**src/rtl/hazard_ctrl_p.sv**
```systemverilog
// Stall/forward controller for the 5-stage F/D/E/M/W pipeline.
// Tuse/Tnew stalls, ERET drain, MDU busy model and stall counter.
module hazard_ctrl_p #(
  parameter int DW         = 32,
  parameter int AW         = 5,
  parameter int TW         = 4,
  parameter int ERET_STALL = 3,
  parameter int MUL_LAT    = 5,
  parameter int DIV_LAT    = 10,
  parameter int CNT_W      = 32
) (
  input  logic             clk,
  input  logic             reset,
  input  logic             flush,
  input  logic [AW-1:0]    d_a1,
  input  logic [AW-1:0]    d_a2,
  input  logic [TW-1:0]    d_tuse1,
  input  logic [TW-1:0]    d_tuse2,
  input  logic [DW-1:0]    d_rd1,
  input  logic [DW-1:0]    d_rd2,
  input  logic             d_eret,
  input  logic             d_mdu_use,
  input  logic [AW-1:0]    e_a1,
  input  logic [AW-1:0]    e_a2,
  input  logic [TW-1:0]    e_tuse1,
  input  logic [TW-1:0]    e_tuse2,
  input  logic [DW-1:0]    e_rd1,
  input  logic [DW-1:0]    e_rd2,
  input  logic [AW-1:0]    e_a3,
  input  logic [TW-1:0]    e_tnew,
  input  logic             e_we,
  input  logic             e_mdu_start,
  input  logic             e_mdu_div,
  input  logic [AW-1:0]    m_a2,
  input  logic [TW-1:0]    m_tuse2,
  input  logic [DW-1:0]    m_rd2,
  input  logic [AW-1:0]    m_a3,
  input  logic [TW-1:0]    m_tnew,
  input  logic             m_we,
  input  logic [DW-1:0]    m_data,
  input  logic [AW-1:0]    w_a3,
  input  logic             w_we,
  input  logic [DW-1:0]    w_data,
  output logic             stall,
  output logic             mdu_busy,
  output logic [DW-1:0]    fwd_d1,
  output logic [DW-1:0]    fwd_d2,
  output logic [DW-1:0]    fwd_e1,
  output logic [DW-1:0]    fwd_e2,
  output logic [DW-1:0]    fwd_m2,
  output logic [CNT_W-1:0] stall_cnt
);

  localparam int EW = $clog2(ERET_STALL + 1);
  localparam int ML = (DIV_LAT > MUL_LAT) ? DIV_LAT : MUL_LAT;
  localparam int MW = $clog2(ML + 1);
  localparam logic [EW-1:0] ERET_LD = EW'(ERET_STALL);
  localparam logic [MW-1:0] DIV_LD  = MW'(DIV_LAT - 1);
  localparam logic [MW-1:0] MUL_LD  = MW'(MUL_LAT - 1);

  logic [EW-1:0] eret_cnt;
  logic [MW-1:0] mdu_cnt;
  logic          eret_stall;
  logic          h_d1;
  logic          h_d2;

  // Operand a is not ready in time for its use tuse cycles from now.
  function automatic logic hz(
    input logic [AW-1:0] a,
    input logic [TW-1:0] tu,
    input logic          ewe,
    input logic [AW-1:0] ea3,
    input logic [TW-1:0] etn,
    input logic          mwe,
    input logic [AW-1:0] ma3,
    input logic [TW-1:0] mtn
  );
    logic he;
    logic hm;
    he = ewe && (ea3 == a) && (etn > tu);
    hm = mwe && (ma3 == a) && (mtn > tu);
    return (a != '0) && (he || hm);
  endfunction

  // Youngest ready producer wins; zero register is never forwarded.
  function automatic logic [DW-1:0] fw(
    input logic [AW-1:0] a,
    input logic [DW-1:0] rd,
    input logic          mok,
    input logic [AW-1:0] ma3,
    input logic [DW-1:0] md,
    input logic          wwe,
    input logic [AW-1:0] wa3,
    input logic [DW-1:0] wd
  );
    logic [DW-1:0] r;
    if (a == '0)                   r = '0;
    else if (mok && (ma3 == a))    r = md;
    else if (wwe && (wa3 == a))    r = wd;
    else                           r = rd;
    return r;
  endfunction

  // Global D-stage stall from data, ERET and MDU hazards.
  always_comb begin
    h_d1 = hz(d_a1, d_tuse1, e_we, e_a3, e_tnew,
              m_we, m_a3, m_tnew);
    h_d2 = hz(d_a2, d_tuse2, e_we, e_a3, e_tnew,
              m_we, m_a3, m_tnew);
    eret_stall = d_eret && (eret_cnt != EW'(1));
    mdu_busy   = e_mdu_start || (mdu_cnt != '0);
    stall = h_d1 || h_d2 || eret_stall
         || (d_mdu_use && mdu_busy);
  end

  logic m_ok;
  logic m_nok;

  // Operand muxes; M store data only sees the W producer.
  always_comb begin
    m_ok  = m_we && (m_tnew == '0);
    m_nok = 1'b0;
    fwd_d1 = fw(d_a1, d_rd1, m_ok, m_a3, m_data,
                w_we, w_a3, w_data);
    fwd_d2 = fw(d_a2, d_rd2, m_ok, m_a3, m_data,
                w_we, w_a3, w_data);
    fwd_e1 = fw(e_a1, e_rd1, m_ok, m_a3, m_data,
                w_we, w_a3, w_data);
    fwd_e2 = fw(e_a2, e_rd2, m_ok, m_a3, m_data,
                w_we, w_a3, w_data);
    fwd_m2 = fw(m_a2, m_rd2, m_nok, m_a3, m_data,
                w_we, w_a3, w_data);
  end

  logic unused;
  assign unused = ^{e_tuse1, e_tuse2, m_tuse2};

  // ERET drain counter; flush abandons a pending drain.
  always_ff @(posedge clk) begin
    if (reset || flush)
      eret_cnt <= '0;
    else if (eret_cnt == '0 && d_eret)
      eret_cnt <= ERET_LD;
    else if (eret_cnt != '0)
      eret_cnt <= eret_cnt - EW'(1);
  end

  // MDU occupancy model; a new start restarts the count.
  always_ff @(posedge clk) begin
    if (reset)
      mdu_cnt <= '0;
    else if (e_mdu_start)
      mdu_cnt <= e_mdu_div ? DIV_LD : MUL_LD;
    else if (mdu_cnt != '0)
      mdu_cnt <= mdu_cnt - MW'(1);
  end

  // Free-running stall cycle counter, wraps.
  always_ff @(posedge clk) begin
    if (reset)
      stall_cnt <= '0;
    else if (stall)
      stall_cnt <= stall_cnt + CNT_W'(1);
  end

endmodule

```
**config.mk**
```make
export PLATFORM = ihp-sg13g2
export DESIGN_NAME = hazard_ctrl_p
export DESIGN_NICKNAME = d
export VERILOG_FILES = /design/src/rtl/hazard_ctrl_p.sv
export SDC_FILE = /design/constraint.sdc
export NUM_CORES = 1
export LEC_CHECK = 0
export ABC_AREA = 1
export BUFFER_PORTS_ARGS = -buffer_cell sg13g2_buf_2
export CAP_MARGIN = 15
export CELL_PAD_IN_SITES_DETAIL_PLACEMENT = 0
export CELL_PAD_IN_SITES_GLOBAL_PLACEMENT = 1
export CORE_UTILIZATION = 32
export CTS_CLUSTER_SIZE = 5
export DETAILED_ROUTE_END_ITERATION = 7
export PLACE_DENSITY_LB_ADDON = 0.1
export SETUP_SLACK_MARGIN = 0.05
export SYNTH_ARGS = -nofsm -noshare
export SYNTH_HDL_FRONTEND = slang
export SYNTH_SLANG_ARGS = --single-unit
```
**constraint.sdc**
```tcl
create_clock -name clk -period 3.3 [get_ports clk]
set_clock_uncertainty 0.2 [all_clocks]
set_input_delay 0.66 -clock clk [delete_from_list [all_inputs] [get_ports clk]]
set_output_delay 0.66 -clock clk [all_outputs]
set_load 0.01 [all_outputs]
```
==> results.txt, run 1 <==
- The final route contains 9648 vias.
- For this design the total switching power over the nets is 430.0 uW.
- Buffers inserted during clock tree synthesis total 9.
- The via count of the first global-routing pass was 9326.
- Number of cells on the worst reg-to-reg path: 19
- Worst Setup SP: w_a3[1]
- For this run, the total global-route usage over all layers was measured as 0.1284.
- # setup viols final: 0
- The critical path in this run is classified as in -> out.
- Maximum clock frequency: 338.0 MHz
- Count of cell types in the netlist: 31
- For this run, the number of Yosys warnings is 1.
- The total count of hold-check failures in the final report was 0.
- Clock root buffer master: buf_8
* Clock-pin slew of the registers on the worst-case setup and hold paths: 0.03 ns
- Final global-route overflow total: 0
* Max Fanout on Critical Path: 8
- Layout area overhead: 44.47%
- The flow inserted 0 tap cells.
- Antenna violations before repair: 0
- For the final routed database, the setup TNS stands at 0 ns.
- The flow ran to the end, and the final reports show no timing, DRC or antenna violations.
- CTS max path bufs: 2
* Cells after Synth: 1148
- Clock tree from TritonCTS: built
- H-tree depth: 3
- Max cap viols: 0
* Fraction of the yosys area taken by sequential cells: 0.1646
- Summed over all cells, the static leakage comes to 1.201 uW.
* Post-synthesis cell type with the largest combined area: a21oi_1
* Tmin final: 2.959 ns
- The detail route stage leaves a number of antenna-violating nets equal to 0.
- Final design utilization: 0.4702
- Count of routing violations after the opening detailed-route iteration: 577
* Proportion of layout cells with a drive suffix above 1: 0.3171
* Synthesized-area fraction occupied by xor and xnor cells: 0.03721
- Final Cycle Share: 0.8966
- Most instantiated library cell after synthesis: a21oi_1
- The max-fanout violation count came to 0.
- Slew Viols, Final: 0
* Later-pin clock latency in the skew report: 0.17 ns
- The worst register-to-register path has a setup slack of 1.21 ns.
- Setup repair after global routing left no endpoint under its margin.
- Resized cells post-CTS: 0
- Synth top area cells: a21oi_1 24%, dfrbpq_1 16%, o21ai_1 14%, nor2_1 13%, buf_1 5.7%
- In this run, synthesis produced a sequential element count of 38.
- Type of origin of the critical path: input pin
- The most critical setup path has its endpoint at fwd_e1[27].
- DRC violations left: 0
- Number of filler cells placed in the layout: 2421
- Data required time at the worst endpoint: 2.44 ns
- The floorplan step defined a core boundary enclosing 34760 um2.
- Routability-driven placement finished with a final weighted congestion of 0.5803.
* Routed WL: 51850 um
- Max rail drop VDD: 2.180 mV
- Post-synthesis simple-gate area fraction: 0.2650
- Post-CTS timing repair inserted 0 buffers for setup.
- Critical Path AT: 2.10 ns
* Combinational family with the most area after synthesis: compound AO/OA/AOI/OAI gates
* Most instantiated flip-flop cell in the synthesis netlist: dfrbpq_1
- The worst register-to-register path ends at stall_cnt[9].
- Syn avg cell area: 9.854 um2
- The initial utilization of the core area, before any placement, comes to 0.3254.
* Number of I/O pins: 496
- Type of the tightest min-delay check: reg -> reg
- Min Hold Slack: 0.1041 ns
- Die area: 49740 um2
* Worst slew pin tran: 0.6168 ns
- The synthesized-area fraction occupied by ao, oa, aoi and oai cells is 0.3940.
- After detailed routing, the wire length on Metal2 is 24970 um.
- Switching share of power: 0.2836
* Detailed Routing Iterations Pass 1: 5
- In this run the cell area of the synthesized design comes to 11310 um2.
* Routed wire length per instance: 30.34 um
* Hold-fix buffers, CTS: 0
- Power density over the cells: 92.75 nW/um2
- For this run, the post-layout net count is 2011.
* Combinational fraction of design power: 0.364
- The die is 223.0 um tall.
- The worst setup path is captured at an output pin.
- Worst-case headroom to the max-slew limit: 0.7540
* Number of core rows: 49
- Multiplexer share of the synthesized area: 0
* Clock Power Share: 0.214
- First-pass GRT wire length: 70860 um
* Largest net degree at the start of global routing: 9
- Power share of the sequential group: 0.422
* Share of the synthesized area in the top cell type: 0.2366
- Metal4 Wirelength: 2046 um
- During placement, the flow inserted port buffers numbering 483.
* Number of sinks driven by the clock tree: 38
- By count the netlist is led by 295 x a21oi_1, 200 x nor2_1, 176 x o21ai_1.
- Summed over all nets, the half-perimeter wirelength after detailed placement is 45390 um.
- Metal3 wire len: 24840 um
* R2r startpoint: mdu_cnt[0]
- Vias per inst: 5.645
* Cell-internal power: 1085 uW
- Measured along the x axis, the die boundary spans 223.0 um.
* Antenna cells: 0
critical path, cell delays in order:
cell and delay [ns]:
buf_2 0.09, inv_1 0.09, a221oi_1 0.16, nand4_1 0.45, buf_4 0.22, buf_1 0.13, nor2_1 0.07, a21oi_1 0.05
a21oi_1 0.08, buf_2 0.10
power by group through the flow:
stage                     Clock (uW)  Sequential [uW]  Combinational [uW]
final                            325              639                 552
after global placement             0              644                 545
after global routing             348              640                 603
after CTS                        330              639                 550
after detailed placement           0              644                 548
after floorplan                    0              644                 231
area by class of cell:
class | instances | area (um2) | area share
tie | 38 | 275.8 | 0.01687
inverter | 127 | 718.5 | 0.04396
multi-input combinational | 884 | 7876 | 0.4819
clock buffer | 9 | 212.3 | 0.01299
clock inverter | 2 | 10.89 | 0.0006661
timing repair buffer | 611 | 5389 | 0.3297
sequential | 38 | 1862 | 0.1139
layout by cell type, fill, tap and decap left out, types with 9 or more instances in the layout:
cell      synthesis  routed
a21oi_1         295     295
a22oi_1           9       9
buf_1            89     109
buf_2             0     494
buf_8             8       9
dfrbpq_1         38      38
inv_1           116     118
inv_2             9       9
nand2_1          56      56
nand3_1          19      19
nand4_1          14      14
nor2_1          200     200
nor3_1           37      37
o21ai_1         176     176
tiehi             1      38
xnor2_1          14      14
xor2_1           15      15
routing by layer:
metal / share of wire / global-route usage / vias up
Metal4: 0.039 / 0.002211 / 0
Metal2: 0.48 / 0.2960 / 4405
Metal3: 0.48 / 0.2219 / 283
Metal5: 0 / 0 / -
Metal1: - / - / 4960
metrics by stage:
step	instances	total power [uW]	cell area, um2	worst slack [ns]
after detailed placement	1698	1193	16120	0.2883
after CTS	1709	1520	16340	0.2833
after global placement	1698	1190	16120	0.3059
final	1709	1516	16340	0.3413
after floorplan	1185	875.0	11580	0.8358
after global routing	1709	1590	16340	0.09611
logic make-up (layout without fill, tap and decap cells):
logic type | after synthesis | in the layout
compound gates | 486 | 486
xor+xnor | 29 | 29
buf+inv | 225 | 749
flops | 38 | 38
other cells | 1 | 38
simple gates | 369 | 369
sequential cells by signal, summed over array words and instances (netlist names):
name	flops
eret_cnt	2
mdu_cnt	4
stall_cnt	32
how the worst min path moves through the flow:
stage | start | slack, ns | cells past startpoint | end
floorplan | eret_cnt[0] | 0.07 | 1 | eret_cnt[0]
global placement | eret_cnt[0] | 0.09 | 1 | eret_cnt[0]
detailed placement | eret_cnt[0] | 0.09 | 1 | eret_cnt[0]
CTS | eret_cnt[0] | 0.1 | 1 | eret_cnt[0]
global route | eret_cnt[0] | 0.12 | 1 | eret_cnt[0]
finish | eret_cnt[0] | 0.10 | 1 | eret_cnt[0]
No activity file was read; power rests on OpenSTA's default activity.
==> run 2: changes to the inputs <==
--- a/config.mk
+++ b/config.mk
@@ -8,12 +8,10 @@
 export ABC_AREA = 1
 export BUFFER_PORTS_ARGS = -buffer_cell sg13g2_buf_2
 export CAP_MARGIN = 15
-export CELL_PAD_IN_SITES_DETAIL_PLACEMENT = 0
-export CELL_PAD_IN_SITES_GLOBAL_PLACEMENT = 1
-export CORE_UTILIZATION = 32
+export CORE_UTILIZATION = 35
 export CTS_CLUSTER_SIZE = 5
 export DETAILED_ROUTE_END_ITERATION = 7
-export PLACE_DENSITY_LB_ADDON = 0.1
+export PLACE_DENSITY = 0.66
 export SETUP_SLACK_MARGIN = 0.05
 export SYNTH_ARGS = -nofsm -noshare
 export SYNTH_HDL_FRONTEND = slang
==> run 2 against run 1 <==
Effect of this change: largest cell class unchanged; first-iteration DRC count rose by 11%; maximum frequency rose by 0.24%; via count is 3.1% higher; design area rose by 0.37%; sequential power is essentially flat; hold slack lost 0.0087 ns; final cell count increased by 0.70%; non-clock buffer count up 12; register-to-register slack improved by 0.02 ns; power hardly changed.
==> results.txt, run 2 (synthesis gave the netlist of run 1 again) <==
- Min Hold Slack: 0.09536 ns (was 0.1041 ns)
* Most common cell after layout, fill and taps aside: buf_2 (unchanged)
* Later-pin clock latency in the skew report: 0.17 ns (about the same)
- The ratio of cells with drive above 1 in the final layout was 0.3149 (was 0.3171).
* Type of the tightest min-delay check: reg -> reg (unchanged)
- Routed wire length per instance: 29.60 um (was 30.34 um)
- Die area: 46130 um2 (was 49740 um2)
- Leading registers by flop count: stall_cnt (32), mdu_cnt (4), eret_cnt (2) (unchanged).
* Die boundary height: 214.8 um (was 223.0 um)
- The number of vias per cell came to 5.778 (was 5.645).
* Via count: 9944 (was 9648)
- Number of filler cells placed in the layout: 2080 (was 2421)
- The power per cell area came to 92.39 nW/um2 (was 92.75 nW/um2).
- The kind of start point of the critical path is an input pin (unchanged).
- Largest net degree at the start of global routing: 9 (unchanged)
* Count of routing violations after the opening detailed-route iteration: 641 (was 577)
* Resized cells post-CTS: 0 (unchanged)
- The initial core utilization is 0.3547 (was 0.3254).
- Busiest layer in global routing: Metal2 (unchanged)
* R2r startpoint: mdu_cnt[0] (unchanged)
* Antenna violations before repair: 0 (unchanged)
- Most frequent cells in the layout: 499 x buf_2, 295 x a21oi_1, 200 x nor2_1 (was 494 x buf_2, 295 x a21oi_1, 200 x nor2_1).
* Metal3 wire len: 23410 um (was 24840 um)
* Endpoint kind of the worst setup timing path: output pin (unchanged)
- Final Cycle Share: 0.8944 (was 0.8966)
- The tapcell count came to 0 (unchanged).
- Worst Setup SP: w_a3[0] (was w_a3[1])
- The number of nets still failing antenna checks after routing was 0 (unchanged).
- The Metal2 wire length is 24190 um (was 24970 um).
- Multi-input gate area in the final layout: 7876 um2 (unchanged)
* Number of nets at the end of the flow: 2023 (was 2011)
- Die width: 214.8 um (was 223.0 um)
- The total clock buffers created by CTS was 9 (unchanged).
- The detailed-route DRC error count was 0 (unchanged).
* Metal4 Wirelength: 3035 um (was 2046 um)
- The normalized max-slew margin is 0.7285 (was 0.7540).
- Slew Viols, Final: 0 (unchanged)
- The max-fanout violation count was 0 (unchanged).
- # Post-CTS Setup Buffers: 0 (unchanged)
- The maximum buffer depth of the clock tree was 2 (unchanged).
* Sum of net half-perimeters after detailed placement: 45160 um (was 45390 um)
- The highest fanout seen on the critical path was 8 (unchanged).
* Worst hold stages: 1 (unchanged)
* Layout area overhead: 45.00% (was 44.47%)
- The number of flip-flops under the largest register name was 32 (unchanged).
* Final global-route overflow total: 0 (unchanged)
- The first-pass GRT wire length was 71420 um (was 70860 um).
- Worst setup slack for register-to-register paths: 1.23 ns (was 1.21 ns)
- Metal3 track demand over resource in global routing: 0.2239 (was 0.2219)
- Worst reg2reg path endpoint: stall_cnt[9] (unchanged)
* # setup viols final: 0 (unchanged)
* Clock root buffer master: buf_8 (unchanged)
* Number of I/O pins: 496 (unchanged)
- The register clock-pin slew on the reported worst setup and hold paths was 0.02 ns (was 0.03 ns).
- Register with the most flip-flops: stall_cnt (unchanged)
* Data required time at the worst endpoint: 2.44 ns (about the same)
* Worst Setup Path Type: in -> out (unchanged)
* Status: completed (unchanged)
- The number of rows created at floorplan was 47 (was 49).
- Final Hold Fails: 0 (unchanged)
- The antenna cell count is 0 (unchanged).
- The fmax came to 338.8 MHz (was 338.0 MHz).
- Weighted congestion at the end of routability-driven global placement: 0.6052 (was 0.5803)
- The leakage power figure came to 1.042 uW (was 1.201 uW).
* GRT Util Overall: 0.1377 (was 0.1284)
* Startpoint of the lowest-slack hold path: eret_cnt[0] (unchanged)
- Setup repair after global routing missed its margin: no (unchanged).
- Accumulated negative setup slack: 0 ns (unchanged)
- Max rail drop VDD: 6.025 mV (was 2.180 mV)
- Port-buffer cells: 483 (unchanged)
- H-tree depth: 3 (unchanged)
* Hold-fix buffers, CTS: 0 (unchanged)
* Metal2 track demand over resource: 0.3283 (was 0.2960)
* Detailed Routing Iterations Pass 1: 4 (was 5)
* Critical Path AT: 2.09 ns (was 2.10 ns)
- The transition at the pin with the smallest max-transition slack came to 0.6807 ns (was 0.6168 ns).
- The worst reg2reg path depth is 19 (unchanged).
- Worst hold endpoint: eret_cnt[0] (unchanged)
- Vias in the first global route: 9381 (was 9326)
- The global-route track usage on Metal4 is 0.005155 (was 0.002211).
- Max cap viols: 0 (unchanged)
* Clock tree from TritonCTS: built (unchanged)
* Routed WL: 50940 um (was 51850 um)
- The shortest period the worst path allows is 2.952 ns (was 2.959 ns).
- Number of sinks driven by the clock tree: 38 (unchanged)
- The area used by sequential logic in the layout is 1862 um2 (unchanged).
- The total core area was 31890 um2 (was 34760 um2).
run 2: cell count changes in the layout (fill, tap and decap cells not counted):
| cell | previous run | this run |
|---|---|---|
| buf_1 | 109 | 121 |
| buf_2 | 494 | 499 |
| buf_4 | 8 | 3 |
run 2: worst max path at each step:
| stage | endpoint |
|---|---|
| 6_report | fwd_d2[24] |
| 5_1_grt | fwd_d2[27] |
| 4_1_cts | fwd_d2[24] |
| 3_5_place_dp | fwd_d2[24] |
| 3_3_place_gp | fwd_e2[12] |
| 2_1_floorplan | fwd_e1[23] |
run 2: final cells by class:
type                    instances  area share
clock buffers                   9     0.01294
clock inverters                 2   0.0006636
inverters                     127     0.04380
multi-input cells             884      0.4801
flip-flops and latches         38      0.1135
tie cells                      38     0.01681
repair buffers                623      0.3322
run 2: worst max-delay path, stage by stage:
cell	delay (ns)
buf_2	0.09
inv_1	0.13
nor2_1	0.06
nor4_1	0.16
nand4_1	0.32
buf_2	0.20
buf_1	0.15
nor2_1	0.08
a21oi_1	0.04
a21oi_1	0.09
buf_2	0.10
run 2: through the flow:
step                  util  instances  worst slack [ns]  instance area, um2  total power [uW]
floorplan                -       1185            0.8358               11580             875.0
global placement    0.5073       1710            0.3702               16180              1184
detailed placement  0.5073       1710            0.3766               16180              1190
CTS                 0.5143       1721            0.3739               16400              1518
global route        0.5143       1721            0.1817               16400              1590
finish              0.5143       1721            0.3483               16400              1516
run 2: report_power, final:
group / internal (uW) / switching [uW]
clock network: 202 / 122
logic: 248 / 303
registers: 634 / 4.51
total: 1080 / 430
run 2: metal layers:
layer   vias up  part of all wire
Metal5        -            0.0061
Metal3      409              0.46
Metal1     4983                 -
Metal2     4542              0.47
Metal4       10             0.060
==> run 3: changes to the inputs <==
==> constraint.sdc (replaced) <==
create_clock -name clk -period 3.8 [get_ports clk]
set_clock_uncertainty 0.2 [all_clocks]
set_input_delay 0.76 -clock clk [delete_from_list [all_inputs] [get_ports clk]]
set_output_delay 0.76 -clock clk [all_outputs]
set_load 0.01 [all_outputs]
==> run 3 against run 2 <==
Effect of this change: global-route usage is essentially flat; sequential share of layout area is essentially flat; worst setup slack gained 0.087 ns; non-clock buffer count shrank 2; largest power group unchanged; critical path type unchanged; wire length grew 0.94%; highest routed layer is now Metal4.
==> results.txt, run 3 (synthesis gave the netlist of run 1 again) <==
- The highest fanout seen on the critical path came to 8 (unchanged).
* Clock tree from TritonCTS: built (unchanged)
- The startpoint of the tightest hold check path was eret_cnt[0] (unchanged).
- Register with the most flip-flops: stall_cnt (unchanged)
- The total clock buffers created by CTS came to 9 (unchanged).
* Clock root buffer master: buf_8 (unchanged)
- The global-route track usage on Metal4 came to 0.002482 (was 0.005155).
- The maximum buffer depth of the clock tree is 2 (unchanged).
* Vias per inst: 5.824 (was 5.778)
- The ratio of cells with drive above 1 in the final layout was 0.3136 (was 0.3149).
- Status: completed (unchanged)
- Routed wire length per instance: 29.91 um (was 29.60 um)
- The total grt overflow is 0 (unchanged).
- The final standard cell area without fillers came to 16390 um2 (was 16400 um2).
- The leakage power figure came to 1.031 uW (was 1.042 uW).
- H-tree depth: 3 (unchanged)
* Port-buffer cells: 483 (unchanged)
* Final Cycle Share: 0.8853
- The violation count after the first detailed-routing iteration came to 716 (was 641).
* Worst Setup Path Type: in -> out (unchanged)
- Metal3 track demand over resource in global routing: 0.2240 (was 0.2239)
- Routed WL: 51420 um (was 50940 um)
- The number of nets still failing antenna checks after routing is 0 (unchanged).
* Floorplan core area: 31890 um2 (unchanged)
- Worst-case headroom to the max-slew limit: 0.7388 (was 0.7285)
- Data required time at the worst endpoint: 2.84 ns (was 2.44 ns)
* Setup repair after global routing missed its margin: no (unchanged)
- The standard cell with the maximum stage delay on the critical path was nand4_1 (unchanged).
* Buffers plus inverters on the worst setup path: 5 (unchanged)
- R2r startpoint: mdu_cnt[0] (unchanged)
- Most common cell after layout, fill and taps aside: buf_2 (unchanged)
- The first-pass GRT wire length is 71060 um (was 71420 um).
* Die width: 214.8 um (unchanged)
- Delay of the slowest cell on the worst path: 0.55 ns (was 0.32 ns)
* Die boundary height: 214.8 um (unchanged)
* Largest net degree at the start of global routing: 9 (unchanged)
* Leading registers by flop count: stall_cnt (32), mdu_cnt (4), eret_cnt (2) (unchanged)
* Metal2 track demand over resource: 0.3349 (was 0.3283)
- The max-slew violation total from the final report is 0 (unchanged).
* # setup viols final: 0 (unchanged)
- The total negative slack for setup checks is 0 ns (unchanged).
* Number of cells on the worst reg-to-reg path: 19 (unchanged)
- Antenna violations before repair: 0 (unchanged)
* Number of core rows: 47 (unchanged)
- Sum of net half-perimeters after detailed placement: 45440 um (was 45160 um)
- Number of max-fanout violations in the final report: 0 (unchanged)
- The register clock-pin slew on the reported worst setup and hold paths came to 0.03 ns (was 0.02 ns).
- Based on the critical path, the design can be clocked at up to 297.2 MHz.
* Number of sinks driven by the clock tree: 38 (unchanged)
- The detailed-route DRC error count was 0 (unchanged).
* Worst hold endpoint: eret_cnt[0] (unchanged)
- Largest delay contributor family on the critical path: buffers and inverters (unchanged)
* Number of nets at the end of the flow: 2021 (was 2023)
* Worst slew pin tran: 0.6550 ns (was 0.6807 ns)
* Layout area overhead: 44.88% (was 45.00%)
- The critical path data arrival time was 2.40 ns (was 2.09 ns).
* Well-tap cell count: 0 (unchanged)
- The worst IR drop on VDD came to 1.690 mV (was 6.025 mV).
- The total count of hold-check failures in the final report was 0 (unchanged).
- The kind of start point of the critical path is an input pin (unchanged).
* Detailed Routing Iterations Pass 1: 4 (unchanged)
- Hold-fix buffers, CTS: 0 (unchanged)
- The I/O pin count was 496 (unchanged).
- Later-pin clock latency in the skew report: 0.17 ns (about the same)
- Vias in the first global route: 9190 (was 9381)
- Power density over the cells: 80.43 nW/um2 (was 92.39 nW/um2)
- The number of flip-flops under the largest register name came to 32 (unchanged).
- The depth of the worst hold-timing path came to 1 (unchanged).
- Placed Area: 16170 um2 (was 16180 um2)
* Tmin final: 3.364 ns
- Most frequent cells in the layout: 495 x buf_2, 295 x a21oi_1, 200 x nor2_1 (was 499 x buf_2, 295 x a21oi_1, 200 x nor2_1).
- The die footprint is 46130 um2 (unchanged).
- The class of the tightest hold or removal check is reg -> reg (unchanged).
- Initial standard-cell utilization of the core: 0.3547 (unchanged)
- The capture point of the worst reg-to-reg path is stall_cnt[9] (unchanged).
- The via count came to 10010 (was 9944).
- The placer congestion estimate came to 0.6061 (was 0.6052).
* Resized cells post-CTS: 0 (unchanged)
- GRT Util Overall: 0.1376 (was 0.1377)
* Max cap viols: 0 (unchanged)
* # Post-CTS Setup Buffers: 0 (unchanged)
* Antenna cells: 0 (unchanged)
- Cell chain of the critical path: buf_2 > inv_1 > o21ai_1 > nor3_1 > nand4_1 > buf_1 > buf_1 > o21ai_1 > a21oi_1 > buf_2 (was buf_2 > inv_1 > nor2_1 > nor4_1 > nand4_1 > buf_2 > buf_1 > nor2_1 > a21oi_1 > a21oi_1 > buf_2).
* Endpoint kind of the worst setup timing path: output pin (unchanged)
- The flop-to-flop setup slack came to 1.64 ns (was 1.23 ns).
- The layer with the highest usage is Metal2 (unchanged).
==> run 3: changes by cell type in the layout (fill, tap and decap cells not counted) <==
cell and delta:
buf_2 -4, buf_1 +1, buf_4 +1
==> run 3: routing by layer <==
layer   routed length, um  vias to the layer above  share of wire
Metal1                  -                     4985              -
Metal2              25000                     4655           0.49
Metal3              23600                      372           0.46
Metal5                  0                        -              0
Metal4               2818                        0          0.055
==> run 3: cell type report <==
cell class | count | area [um2]
multi-input cells | 884 | 7876
inverters | 127 | 718.5
flip-flops and latches | 38 | 1862
clock buffers | 9 | 212.3
clock inverters | 2 | 10.89
repair buffers | 621 | 5434
fillers | 2133 | 15500
tie cells | 38 | 275.8
==> run 3: power breakdown <==
| group | switching, uW | total, uW | internal, uW |
|---|---|---|---|
| combinational | 264 | 480 | 216 |
| sequential | 4.20 | 555 | 551 |
| clock | 107 | 283 | 175 |
==> run 3: metrics by stage <==
| stage | instances | util | power [uW] | hold WS (ns) | worst slack (ns) |
|---|---|---|---|---|---|
| after CTS | 1719 | 0.5139 | 1320 | 0.1049 | 0.4146 |
| after floorplan | 1185 | - | 759.9 | 0.06906 | 1.136 |
| after global routing | 1719 | 0.5139 | 1382 | 0.1175 | 0.2653 |
| after global placement | 1707 | 0.5067 | 1027 | 0.08840 | 0.4017 |
| after detailed placement | 1708 | 0.5069 | 1033 | 0.09536 | 0.4165 |
| final | 1719 | 0.5139 | 1318 | 0.1010 | 0.4357 |
==> run 3: how the worst max path moves through the flow <==
stage	cells past startpoint	endpoint	startpoint	slack [ns]
2_1_floorplan	9	fwd_e1[23]	w_a3[1]	1.14
3_3_place_gp	10	fwd_m2[30]	w_a3[1]	0.40
3_5_place_dp	10	fwd_m2[29]	w_a3[1]	0.42
4_1_cts	10	fwd_m2[29]	w_a3[1]	0.41
5_1_grt	10	fwd_m2[29]	w_a3[1]	0.27
6_report	10	fwd_m2[29]	w_a3[1]	0.44
